**config.mk**
```make
export PLATFORM = ihp-sg13g2
export DESIGN_NAME = float_mul_core
export DESIGN_NICKNAME = d
export VERILOG_FILES = /design/src/rtl/float_mul_core.sv
export SDC_FILE = /design/constraint.sdc
export NUM_CORES = 1
export LEC_CHECK = 0
export ABC_AREA = 1
export BUFFER_PORTS_ARGS = -buffer_cell sg13g2_buf_4
export CORE_ASPECT_RATIO = 1.2
export CORE_MARGIN = 25
export CORE_UTILIZATION = 35
export CTS_CLUSTER_DIAMETER = 80
export DETAILED_ROUTE_END_ITERATION = 16
export GPL_TIMING_DRIVEN = 0
export HOLD_SLACK_MARGIN = 0.02
export PLACE_DENSITY = 0.61
export SLEW_MARGIN = 40
export SYNTH_ARGS = -nofsm -noshare
export SYNTH_HDL_FRONTEND = slang
export SYNTH_SLANG_ARGS = --single-unit
```
**constraint.sdc**
```tcl
create_clock -name clk -period 2.1 [get_ports clk]
set_input_delay 0.21 -clock clk [delete_from_list [all_inputs] [get_ports clk]]
set_output_delay 0.21 -clock clk [all_outputs]
set_load 0.02 [all_outputs]
```
**src/rtl/float_mul_core.sv**
```systemverilog
// Sequential floating-point multiplier core: radix-2 shift-add significand product with an
// unnormalised, unrounded result. Define FLOAT_MUL_EARLY_EXIT_EN to skip CALC for special operands.
module float_mul_core #(
    parameter int EXP_WIDTH = 8,
    parameter int MAN_WIDTH = 23
) (
    input  logic                           clk,
    input  logic                           reset_n,
    input  logic                           in_valid,
    output logic                           in_ready,
    input  logic [EXP_WIDTH+MAN_WIDTH:0]   in_a,
    input  logic [EXP_WIDTH+MAN_WIDTH:0]   in_b,
    output logic                           out_valid,
    input  logic                           out_ready,
    output logic                           out_sign,
    output logic [EXP_WIDTH+1:0]           out_exp,
    output logic [MAN_WIDTH+2:0]           out_man,
    output logic                           out_nan,
    output logic                           out_inf
);

    localparam int FLOAT_WIDTH = 1 + EXP_WIDTH + MAN_WIDTH;
    localparam int SIG_W       = MAN_WIDTH + 1;
    localparam int PROD_W      = 2 * MAN_WIDTH + 2;
    localparam int CNT_W       = $clog2(MAN_WIDTH + 2);
    localparam int OEXP_W      = EXP_WIDTH + 2;
    localparam int BIAS        = 2 ** (EXP_WIDTH - 1) - 1;

    typedef enum logic [1:0] {IDLE, CALC, DONE} state_t;

    state_t              state_q, state_d;
    logic [CNT_W-1:0]    cnt_q, cnt_d;
    logic [SIG_W-1:0]    a_sig_q, a_sig_d;
    logic [PROD_W-1:0]   prod_q, prod_d;
    logic                sign_q, sign_d;
    logic [OEXP_W-1:0]   exp_q, exp_d;
    logic [MAN_WIDTH+2:0] man_q, man_d;
    logic                nan_q, nan_d;
    logic                inf_q, inf_d;

    // Operand unpacking and classification
    logic [EXP_WIDTH-1:0] exp_a, exp_b, eff_exp_a, eff_exp_b;
    logic [MAN_WIDTH-1:0] man_a, man_b;
    logic [SIG_W-1:0]     sig_a, sig_b;
    logic                 zero_a, zero_b, inf_a, inf_b, nan_a, nan_b;
    logic                 nan_in, inf_in, early_exit, accept, last_iter;
    logic [OEXP_W-1:0]    exp_sum;
    logic [SIG_W:0]       partial_sum;

    assign exp_a     = in_a[FLOAT_WIDTH-2 -: EXP_WIDTH];
    assign exp_b     = in_b[FLOAT_WIDTH-2 -: EXP_WIDTH];
    assign man_a     = in_a[MAN_WIDTH-1:0];
    assign man_b     = in_b[MAN_WIDTH-1:0];
    assign zero_a    = (exp_a == '0) && (man_a == '0);
    assign zero_b    = (exp_b == '0) && (man_b == '0);
    assign inf_a     = (exp_a == '1) && (man_a == '0);
    assign inf_b     = (exp_b == '1) && (man_b == '0);
    assign nan_a     = (exp_a == '1) && (man_a != '0);
    assign nan_b     = (exp_b == '1) && (man_b != '0);
    assign sig_a     = {exp_a != '0, man_a};
    assign sig_b     = {exp_b != '0, man_b};
    // Subnormals share the exponent of the smallest normal, just without the hidden bit.
    assign eff_exp_a = (exp_a == '0) ? EXP_WIDTH'(1) : exp_a;
    assign eff_exp_b = (exp_b == '0) ? EXP_WIDTH'(1) : exp_b;
    assign exp_sum   = OEXP_W'(eff_exp_a) + OEXP_W'(eff_exp_b) - OEXP_W'(BIAS);
    assign nan_in    = nan_a | nan_b | (inf_a & zero_b) | (inf_b & zero_a);
    assign inf_in    = ~nan_in & (inf_a | inf_b);

`ifdef FLOAT_MUL_EARLY_EXIT_EN
    assign early_exit = zero_a | zero_b | nan_a | nan_b | inf_a | inf_b;
`else
    assign early_exit = 1'b0;
`endif

    assign accept    = (state_q == IDLE) && in_valid;
    assign last_iter = (state_q == CALC) && (cnt_q == CNT_W'(MAN_WIDTH));

    // NOTE: state flops use non-blocking assignments so every flop samples pre-edge values.
    always_ff @(posedge clk or negedge reset_n) begin
        if (!reset_n) begin
            state_q <= IDLE;
            cnt_q   <= '0;
            a_sig_q <= '0;
            prod_q  <= '0;
            sign_q  <= 1'b0;
            exp_q   <= '0;
            man_q   <= '0;
            nan_q   <= 1'b0;
            inf_q   <= 1'b0;
        end else begin
            state_q <= state_d;
            cnt_q   <= cnt_d;
            a_sig_q <= a_sig_d;
            prod_q  <= prod_d;
            sign_q  <= sign_d;
            exp_q   <= exp_d;
            man_q   <= man_d;
            nan_q   <= nan_d;
            inf_q   <= inf_d;
        end
    end

    // NOTE: every always_comb output is given a default first so no latch can be inferred.
    always_comb begin
        state_d = state_q;
        case (state_q)
            IDLE:    if (in_valid) state_d = early_exit ? DONE : CALC;
            CALC:    if (last_iter) state_d = DONE;
            DONE:    if (out_ready) state_d = IDLE;
            default: state_d = IDLE;
        endcase
    end

    always_comb begin
        in_ready  = (state_q == IDLE);
        out_valid = (state_q == DONE);
    end

    always_comb begin
        cnt_d       = cnt_q;
        a_sig_d     = a_sig_q;
        prod_d      = prod_q;
        sign_d      = sign_q;
        exp_d       = exp_q;
        man_d       = man_q;
        nan_d       = nan_q;
        inf_d       = inf_q;
        partial_sum = {1'b0, prod_q[PROD_W-1:SIG_W]} + (prod_q[0] ? {1'b0, a_sig_q} : '0);
        if (accept) begin
            cnt_d   = '0;
            a_sig_d = sig_a;
            prod_d  = {{SIG_W{1'b0}}, sig_b};
            sign_d  = in_a[FLOAT_WIDTH-1] ^ in_b[FLOAT_WIDTH-1];
            exp_d   = (nan_in | inf_in) ? '0 : exp_sum;
            man_d   = '0;
            nan_d   = nan_in;
            inf_d   = inf_in;
        end else if (state_q == CALC) begin
            // Upper half accumulates the multiplicand while the multiplier shifts out the bottom.
            prod_d = {partial_sum, prod_q[MAN_WIDTH:1]};
            cnt_d  = last_iter ? '0 : cnt_q + CNT_W'(1);
            if (last_iter)
                man_d = (nan_q | inf_q) ? '0 : {1'b0, prod_d[PROD_W-1:MAN_WIDTH]};
        end
    end

    assign out_sign = sign_q;
    assign out_exp  = exp_q;
    assign out_man  = man_q;
    assign out_nan  = nan_q;
    assign out_inf  = inf_q;

endmodule

```
==> results.sh, run 1 <==
export IMPL_synth_area_leader_cell="dfrbpq_1"
export IMPL_end_kind="register"
export IMPL_io_buffers=107
export IMPL_syn_area_um2=11400
export IMPL_taps=0
export IMPL_slowest_delay_ps=190
export IMPL_metal4_usage_pct=0.360
export IMPL_violations="max-fanout violations, negative setup slack"
export IMPL_ys_seq_area_share_pct=50.4
export IMPL_drtIter0Drc=363
export IMPL_cp_data_required_time_ps=2350
export IMPL_critPathMaxFanout=7
export IMPL_use_metal2_pct=18.6
export IMPL_finClkSkew_ps=7.25
export IMPL_crit_top_cell="nand2_2"
export IMPL_placed_area_um2=13300
export IMPL_finalPower_w=0.0123
export IMPL_multi_input_area_um2=4950
export IMPL_core_um2=31600
export IMPL_busiest_layer="Metal2"
export IMPL_via_count=6282
export IMPL_design_area_um2=15700
export IMPL_max_cap_violations=0
export IMPL_crit_family="simple AND/OR/NAND/NOR gates"
export IMPL_detail_route_antenna_nets=0
export IMPL_regArea_um2=5730
export IMPL_synth_area_leaders="dfrbpq_1 50%, o21ai_1 8.8%, nand2_1 8.4%"
export IMPL_seqPwrFrac_pct=39.8
export IMPL_switchingPower_w=0.00376
export IMPL_worst_pin_slew_ps=429
export IMPL_setup_viol=20
export IMPL_routedWlPerCell_um=27.2
export IMPL_cts_root_buf="buf_8"
export IMPL_numCtsBuffers=49
export IMPL_dieArea_um2=53100
export IMPL_grt_ovfl_total=0
export IMPL_metal3_usage_pct=12.1
export IMPL_status="finished, violations left"
export IMPL_path_class="reg2reg"
export IMPL_synthToLayoutAreaGrowth_pct=38.4
export IMPL_syn_area_per_cell_um2=14.7
export IMPL_p_int_w=0.00857
export IMPL_path_buf_inv=4
export IMPL_clk_path_buf_depth=3
export IMPL_maxClockFrequency_ghz=0.419
export IMPL_n_fill_cell=1830
export IMPL_rsz0062_at_grt="yes"
export IMPL_hp_class="in2reg"
export IMPL_grt_max_degree=17
export IMPL_setup_ws_ps=-284
export IMPL_via_per_inst=5.86
export IMPL_drive_gt1_share_pct=20.7
export IMPL_syn_num_nets=840
export IMPL_cts_htree_levels=5
export IMPL_yosysUniqueCellTypes=29
export IMPL_drt_pass1_iterations=5
export IMPL_synth_most_common_cell="nand2_1"
export IMPL_clock_latency_ps=370
export IMPL_clock_sinks=117
export IMPL_drc=0
export IMPL_swShare_pct=30.5
export IMPL_io_pins=109
export IMPL_syn_inst=772
export IMPL_finalWirelength_mm=29.1
export IMPL_place_hpwl_mm=22.0
export IMPL_num_nets_final=1130
export IMPL_first_global_vias=6684
export IMPL_grt_pass1_wl_mm=45.7
export IMPL_synth_top_flop_cell="dfrbpq_1"
export IMPL_period_share_pct=114
export IMPL_vdd_drop_max_mv=24.2
export IMPL_cts_clk_slew_worst_paths_ps=20
export IMPL_cts_tree="done"
export IMPL_rows=51
export IMPL_pwr_density_cell_nw_per_um2=783
export IMPL_synth_top_cell_area_share_pct=50.4
export IMPL_combPwrFrac_pct=34.2
export IMPL_relSlewSlack_pct=82.9
export IMPL_antenna_cells=0
export IMPL_die_w_um=215
export IMPL_synthTopCellsByCount="132 x nand2_1, 117 x dfrbpq_1, 110 x o21ai_1, 92 x inv_1, 50 x a21oi_1"
export IMPL_fin_crit_ps=2380
export IMPL_p_clk_share_pct=26.0
export IMPL_hold_viol=0
export IMPL_ys_seq_elements=117
export IMPL_drv_fanout=1
export IMPL_gp_congestion=0.531
export IMPL_yosys_warnings=1
export IMPL_die_h_um=247
export IMPL_p_leak_nw=1110
export IMPL_crit_slowest_cell="dfrbpq_2"
export IMPL_grt_use_total_pct=7.61
export IMPL_antenna_found_initial=0
export IMPL_worst_ep_arrival_time_ps=2630
export IMPL_startpoint_type="register"
export IMPL_start_util_pct=36.0
export IMPL_slew_violations=0
==> cell usage in the layout, fill, tap and decap left out, types with 8 or more instances in the layout <==
cell,n
buf_8,35
xnor2_1,15
inv_1,103
nand2_1,116
nand2_2,38
nand3_1,30
nand4_1,15
a22oi_1,24
xor2_1,8
mux2_1,10
buf_1,135
nand2b_1,8
dlygate4sd3_1,17
buf_16,16
buf_4,109
a21oi_1,47
nor4_1,11
dfrbpq_1,116
nor2b_1,12
nor3_1,14
buf_2,10
o21ai_1,110
nor2_1,49
==> flip-flops by register name (all words and copies together), names as in the netlist <==
name	cells
out_man	25
out_sign	1
out_inf	1
prod_q	48
out_exp	10
cnt_q	5
out_nan	1
a_sig_q	24
state_q	2
==> stage by stage <==
stage | utilization, % | setup WS [ps] | hold WS, ps | setup TNS, ps | instances
finish | 49.9 | -284 | 41.3 | -3800 | 1072
global route | 49.9 | -470 | 20.5 | -8180 | 1072
CTS | 50.4 | -221 | 20.8 | -4060 | 1103
global placement | 41.0 | -313 | 275 | -5310 | 879
detailed placement | 42.2 | -584 | 278 | -11680 | 932
floorplan | - | 6.07 | 265 | 0 | 772
==> power groups by stage <==
stage / logic (W) / clock network [W] / registers (W)
2_1_floorplan: 0.00226 / 0 / 0.00499
3_3_place_gp: 0.00351 / 0 / 0.00492
3_5_place_dp: 0.00371 / 0 / 0.00493
4_1_cts: 0.00427 / 0.00322 / 0.00492
5_1_grt: 0.00475 / 0.00335 / 0.00500
6_report: 0.00422 / 0.00320 / 0.00491
==> logic make-up (layout without fill, tap and decap cells) <==
kind of cell              count (synthesis)  in the layout  synth area share, %
and+or+nand+nor                         309            309                 22.8
other                                     1              1               0.0638
muxes                                    10             10                 1.60
DFF                                     117            117                 50.4
buffers and inverters                   126            426                 6.94
AOI/OAI and AO/OA                       186            186                 15.3
xor gates and xnor gates                 23             23                 2.94
==> path summary, 6_finish.rpt <==
kind,startpoint,end,slack (ps),depth (start not counted)
max in group asynchronous,reset_n,out_man[7]$_DFFE_PN0P_,1280,4
min in group asynchronous,reset_n,prod_q[20]$_DFFE_PN0P_,230,2
hold reg to reg,cnt_q[2]$_DFFE_PN0P_,cnt_q[2]$_DFFE_PN0P_,290,2
setup reg to reg,prod_q[0]$_DFFE_PN0P_,out_man[22]$_DFFE_PN0P_,-280,31
setup / recovery,prod_q[0]$_DFFE_PN0P_,out_man[22]$_DFFE_PN0P_,-280,31
hold / removal,in_a[21],a_sig_q[21]$_DFFE_PN0P_,40,3
==> metal layers <==
| metal | routed length (µm) | share of wire [%] | vias to the layer above |
|---|---|---|---|
| Metal1 | - | - | 3263 |
| Metal2 | 14900 | 51 | 2847 |
| Metal3 | 12900 | 44 | 168 |
| Metal4 | 1350 | 4.6 | 4 |
| Metal5 | 13 | 0.045 | - |
==> final cells by class <==
type	count	share of cell area (%)
plain buffers	32	1.51
repair buffers	240	17.4
flip-flops and latches	117	36.4
multi-input cells	528	31.4
clock buffers	50	9.60
tie cells	1	0.0461
inverters	93	3.23
clock inverters	11	0.380
==> worst reg2reg max path, delay by kind of cell (launching register included) <==
kind / cells / stage delay, ps
AO/OA/AOI/OAI: 1 / 160
flip-flops: 1 / 190
AND/OR/NAND/NOR: 26 / 1590
buffers and inverters: 4 / 340
==> timing repair <==
item,in CTS,in global routing
endpoints found under the hold margin,14,3
hold buffers,14,3
endpoints found under the setup margin,28,42
gates resized for setup,30,11
pin swaps,22,21
setup buffers,108,12
(Power assumes the default switching activity.)
==> run 2: changes to the inputs <==
RECOVER_POWER = 50   (was default)
==> run 2 against run 1 <==
Net effect: the run still ends with max-fanout violations, negative setup slack unresolved; worst hold slack got worse by 0.56 ps; final area fell by 0.18%; global-route usage did not move; sequential power barely moved; flip-flop and latch count did not move; clock power barely moved; wire length fell by 0.11%; die area did not move; via count fell by 0.27%; largest cell class unchanged.
==> results.sh, run 2 (synthesized netlist as in run 1, its figures left out) <==
export IMPL_dieArea_um2=53100
export IMPL_drv_fanout=1
export IMPL_maxClockFrequency_ghz=0.419
export IMPL_core_um2=31600
export IMPL_startpoint_type="register"
export IMPL_worst_pin_slew_ps=429
export IMPL_crit_slowest_cell="dfrbpq_2"
export IMPL_rows=51
export IMPL_synthToLayoutAreaGrowth_pct=38.1
export IMPL_cp_data_required_time_ps=2350
export IMPL_via_per_inst=5.84
export IMPL_period_share_pct=114
export IMPL_taps=0
export IMPL_layout_commonest_cell="buf_1"
export IMPL_gp_congestion=0.531
export IMPL_worstHoldStart="in_a[21]"
export IMPL_grt_ovfl_total=0
export IMPL_io_pins=109
export IMPL_drt_pass1_iterations=4
export IMPL_pwr_density_cell_nw_per_um2=784
export IMPL_crit_top_cell="nand2_2"
export IMPL_reg2reg_slack_ps=-280
export IMPL_grt_max_degree=17
export IMPL_path_class="reg2reg"
export IMPL_hp_class="in2reg"
export IMPL_rsz0062_at_grt="yes"
export IMPL_drc=0
export IMPL_cts_clk_slew_worst_paths_ps=20
export IMPL_antenna_found_initial=0
export IMPL_clock_sinks=117
export IMPL_antenna_cells=0
export IMPL_max_cap_violations=0
export IMPL_place_hpwl_mm=22.0
export IMPL_fin_crit_ps=2380
export IMPL_grt_pass1_wl_mm=45.7
export IMPL_slew_violations=0
export IMPL_start_util_pct=36.0
export IMPL_via_count=6265
export IMPL_finClkSkew_ps=7.33
export IMPL_critPathMaxFanout=7
export IMPL_grt_use_total_pct=7.61
export IMPL_rr_worst_depth=31
export IMPL_hold_end="a_sig_q[21]$_DFFE_PN0P_"
export IMPL_die_h_um=247
export IMPL_hold_viol=0
export IMPL_routedWlPerCell_um=27.1
export IMPL_final_setup_tns_ps=-3860
export IMPL_setup_ws_ps=-285
export IMPL_setup_viol=20
export IMPL_io_buffers=107
export IMPL_first_global_vias=6684
export IMPL_top_register="prod_q"
export IMPL_end_kind="register"
export IMPL_min_path_cells=3
export IMPL_relSlewSlack_pct=82.9
export IMPL_vdd_drop_max_mv=24.2
export IMPL_status="finished, violations left"
export IMPL_drtIter0Drc=338
export IMPL_num_nets_final=1130
export IMPL_largest_reg_flops=48
export IMPL_slowest_delay_ps=190
export IMPL_clk_path_buf_depth=3
export IMPL_worstReg2RegEnd="out_man[22]$_DFFE_PN0P_"
export IMPL_worst_ep_arrival_time_ps=2630
export IMPL_numCtsBuffers=49
export IMPL_p_leak_nw=1110
export IMPL_cts_tree="done"
export IMPL_finalWirelength_mm=29.1
export IMPL_final_cell_mix="139 x buf_1, 116 x nand2_1, 116 x dfrbpq_1"
export IMPL_cts_root_buf="buf_8"
export IMPL_violations="max-fanout violations, negative setup slack"
export IMPL_die_w_um=215
export IMPL_detail_route_antenna_nets=0
export IMPL_cts_htree_levels=5
export IMPL_r2r_start="prod_q[0]$_DFFE_PN0P_"
export IMPL_place_ws_ps=-584
export IMPL_clock_latency_ps=370
export IMPL_drive_gt1_share_pct=20.3
## run 2: timing repair
item	in CTS	in global routing
gates cloned	0	0
endpoints found under the setup margin	28	42
pin swaps	22	21
endpoints found under the hold margin	14	3
hold buffers	14	3
gates resized for setup	30	11
setup buffers	108	12
## run 2: per-layer routing
metal | GRT usage (%) | vias up | wire length [µm]
Metal2 | 18.6 | 2835 | 14900
Metal5 | 0 | - | 0
Metal4 | 0.360 | 0 | 1340
Metal3 | 12.1 | 168 | 12900
Metal1 | - | 3262 | -
## run 2: critical path: cells and delay by family, from the launching register on
kind                   cells  cell delay, ps
AND/OR/NAND/NOR           26            1590
buffers and inverters      4             340
flip-flops                 1             190
AO/OA/AOI/OAI              1             160
## run 2: per-stage QoR
stage	hold WS, ps	instance area [µm²]	util [%]	instances	total power [W]
5_1_grt	20.5	15700	49.8	1072	0.0131
2_1_floorplan	265	11400	-	772	0.00725
3_5_place_dp	278	13300	42.2	932	0.00864
4_1_cts	20.8	15900	50.4	1103	0.0124
6_report	40.7	15700	49.8	1072	0.0123
3_3_place_gp	275	12900	41.0	879	0.00844
## run 2: worst max path at each step
stage / startpoint / end / slack [ps] / cells past startpoint
2_1_floorplan: prod_q[0]$_DFFE_PN0P_ / out_man[18]$_DFFE_PN0P_ / 6 / 27
3_3_place_gp: prod_q[0]$_DFFE_PN0P_ / out_man[23]$_DFFE_PN0P_ / -310 / 29
3_5_place_dp: prod_q[0]$_DFFE_PN0P_ / out_man[23]$_DFFE_PN0P_ / -580 / 22
4_1_cts: prod_q[0]$_DFFE_PN0P_ / out_man[18]$_DFFE_PN0P_ / -220 / 27
5_1_grt: prod_q[0]$_DFFE_PN0P_ / out_man[20]$_DFFE_PN0P_ / -470 / 20
6_report: prod_q[0]$_DFFE_PN0P_ / out_man[22]$_DFFE_PN0P_ / -280 / 31
## run 2: cell type report
| type | instances | area [µm²] |
|---|---|---|
| sequential | 117 | 5730 |
| buffer | 32 | 238 |
| tie | 1 | 7.26 |
| inverter | 93 | 508 |
| clock inverter | 11 | 59.9 |
| fill | 1831 | 15800 |
| timing repair buffer | 240 | 2700 |
| multi-input combinational | 528 | 4950 |
| clock buffer | 50 | 1510 |
## run 2: report_power, final
group          switching (W)  internal, W  total [W]
logic                0.00246      0.00175    0.00421
clock network       0.000924      0.00228    0.00320
registers           0.000375      0.00453    0.00491
total                0.00376      0.00856     0.0123
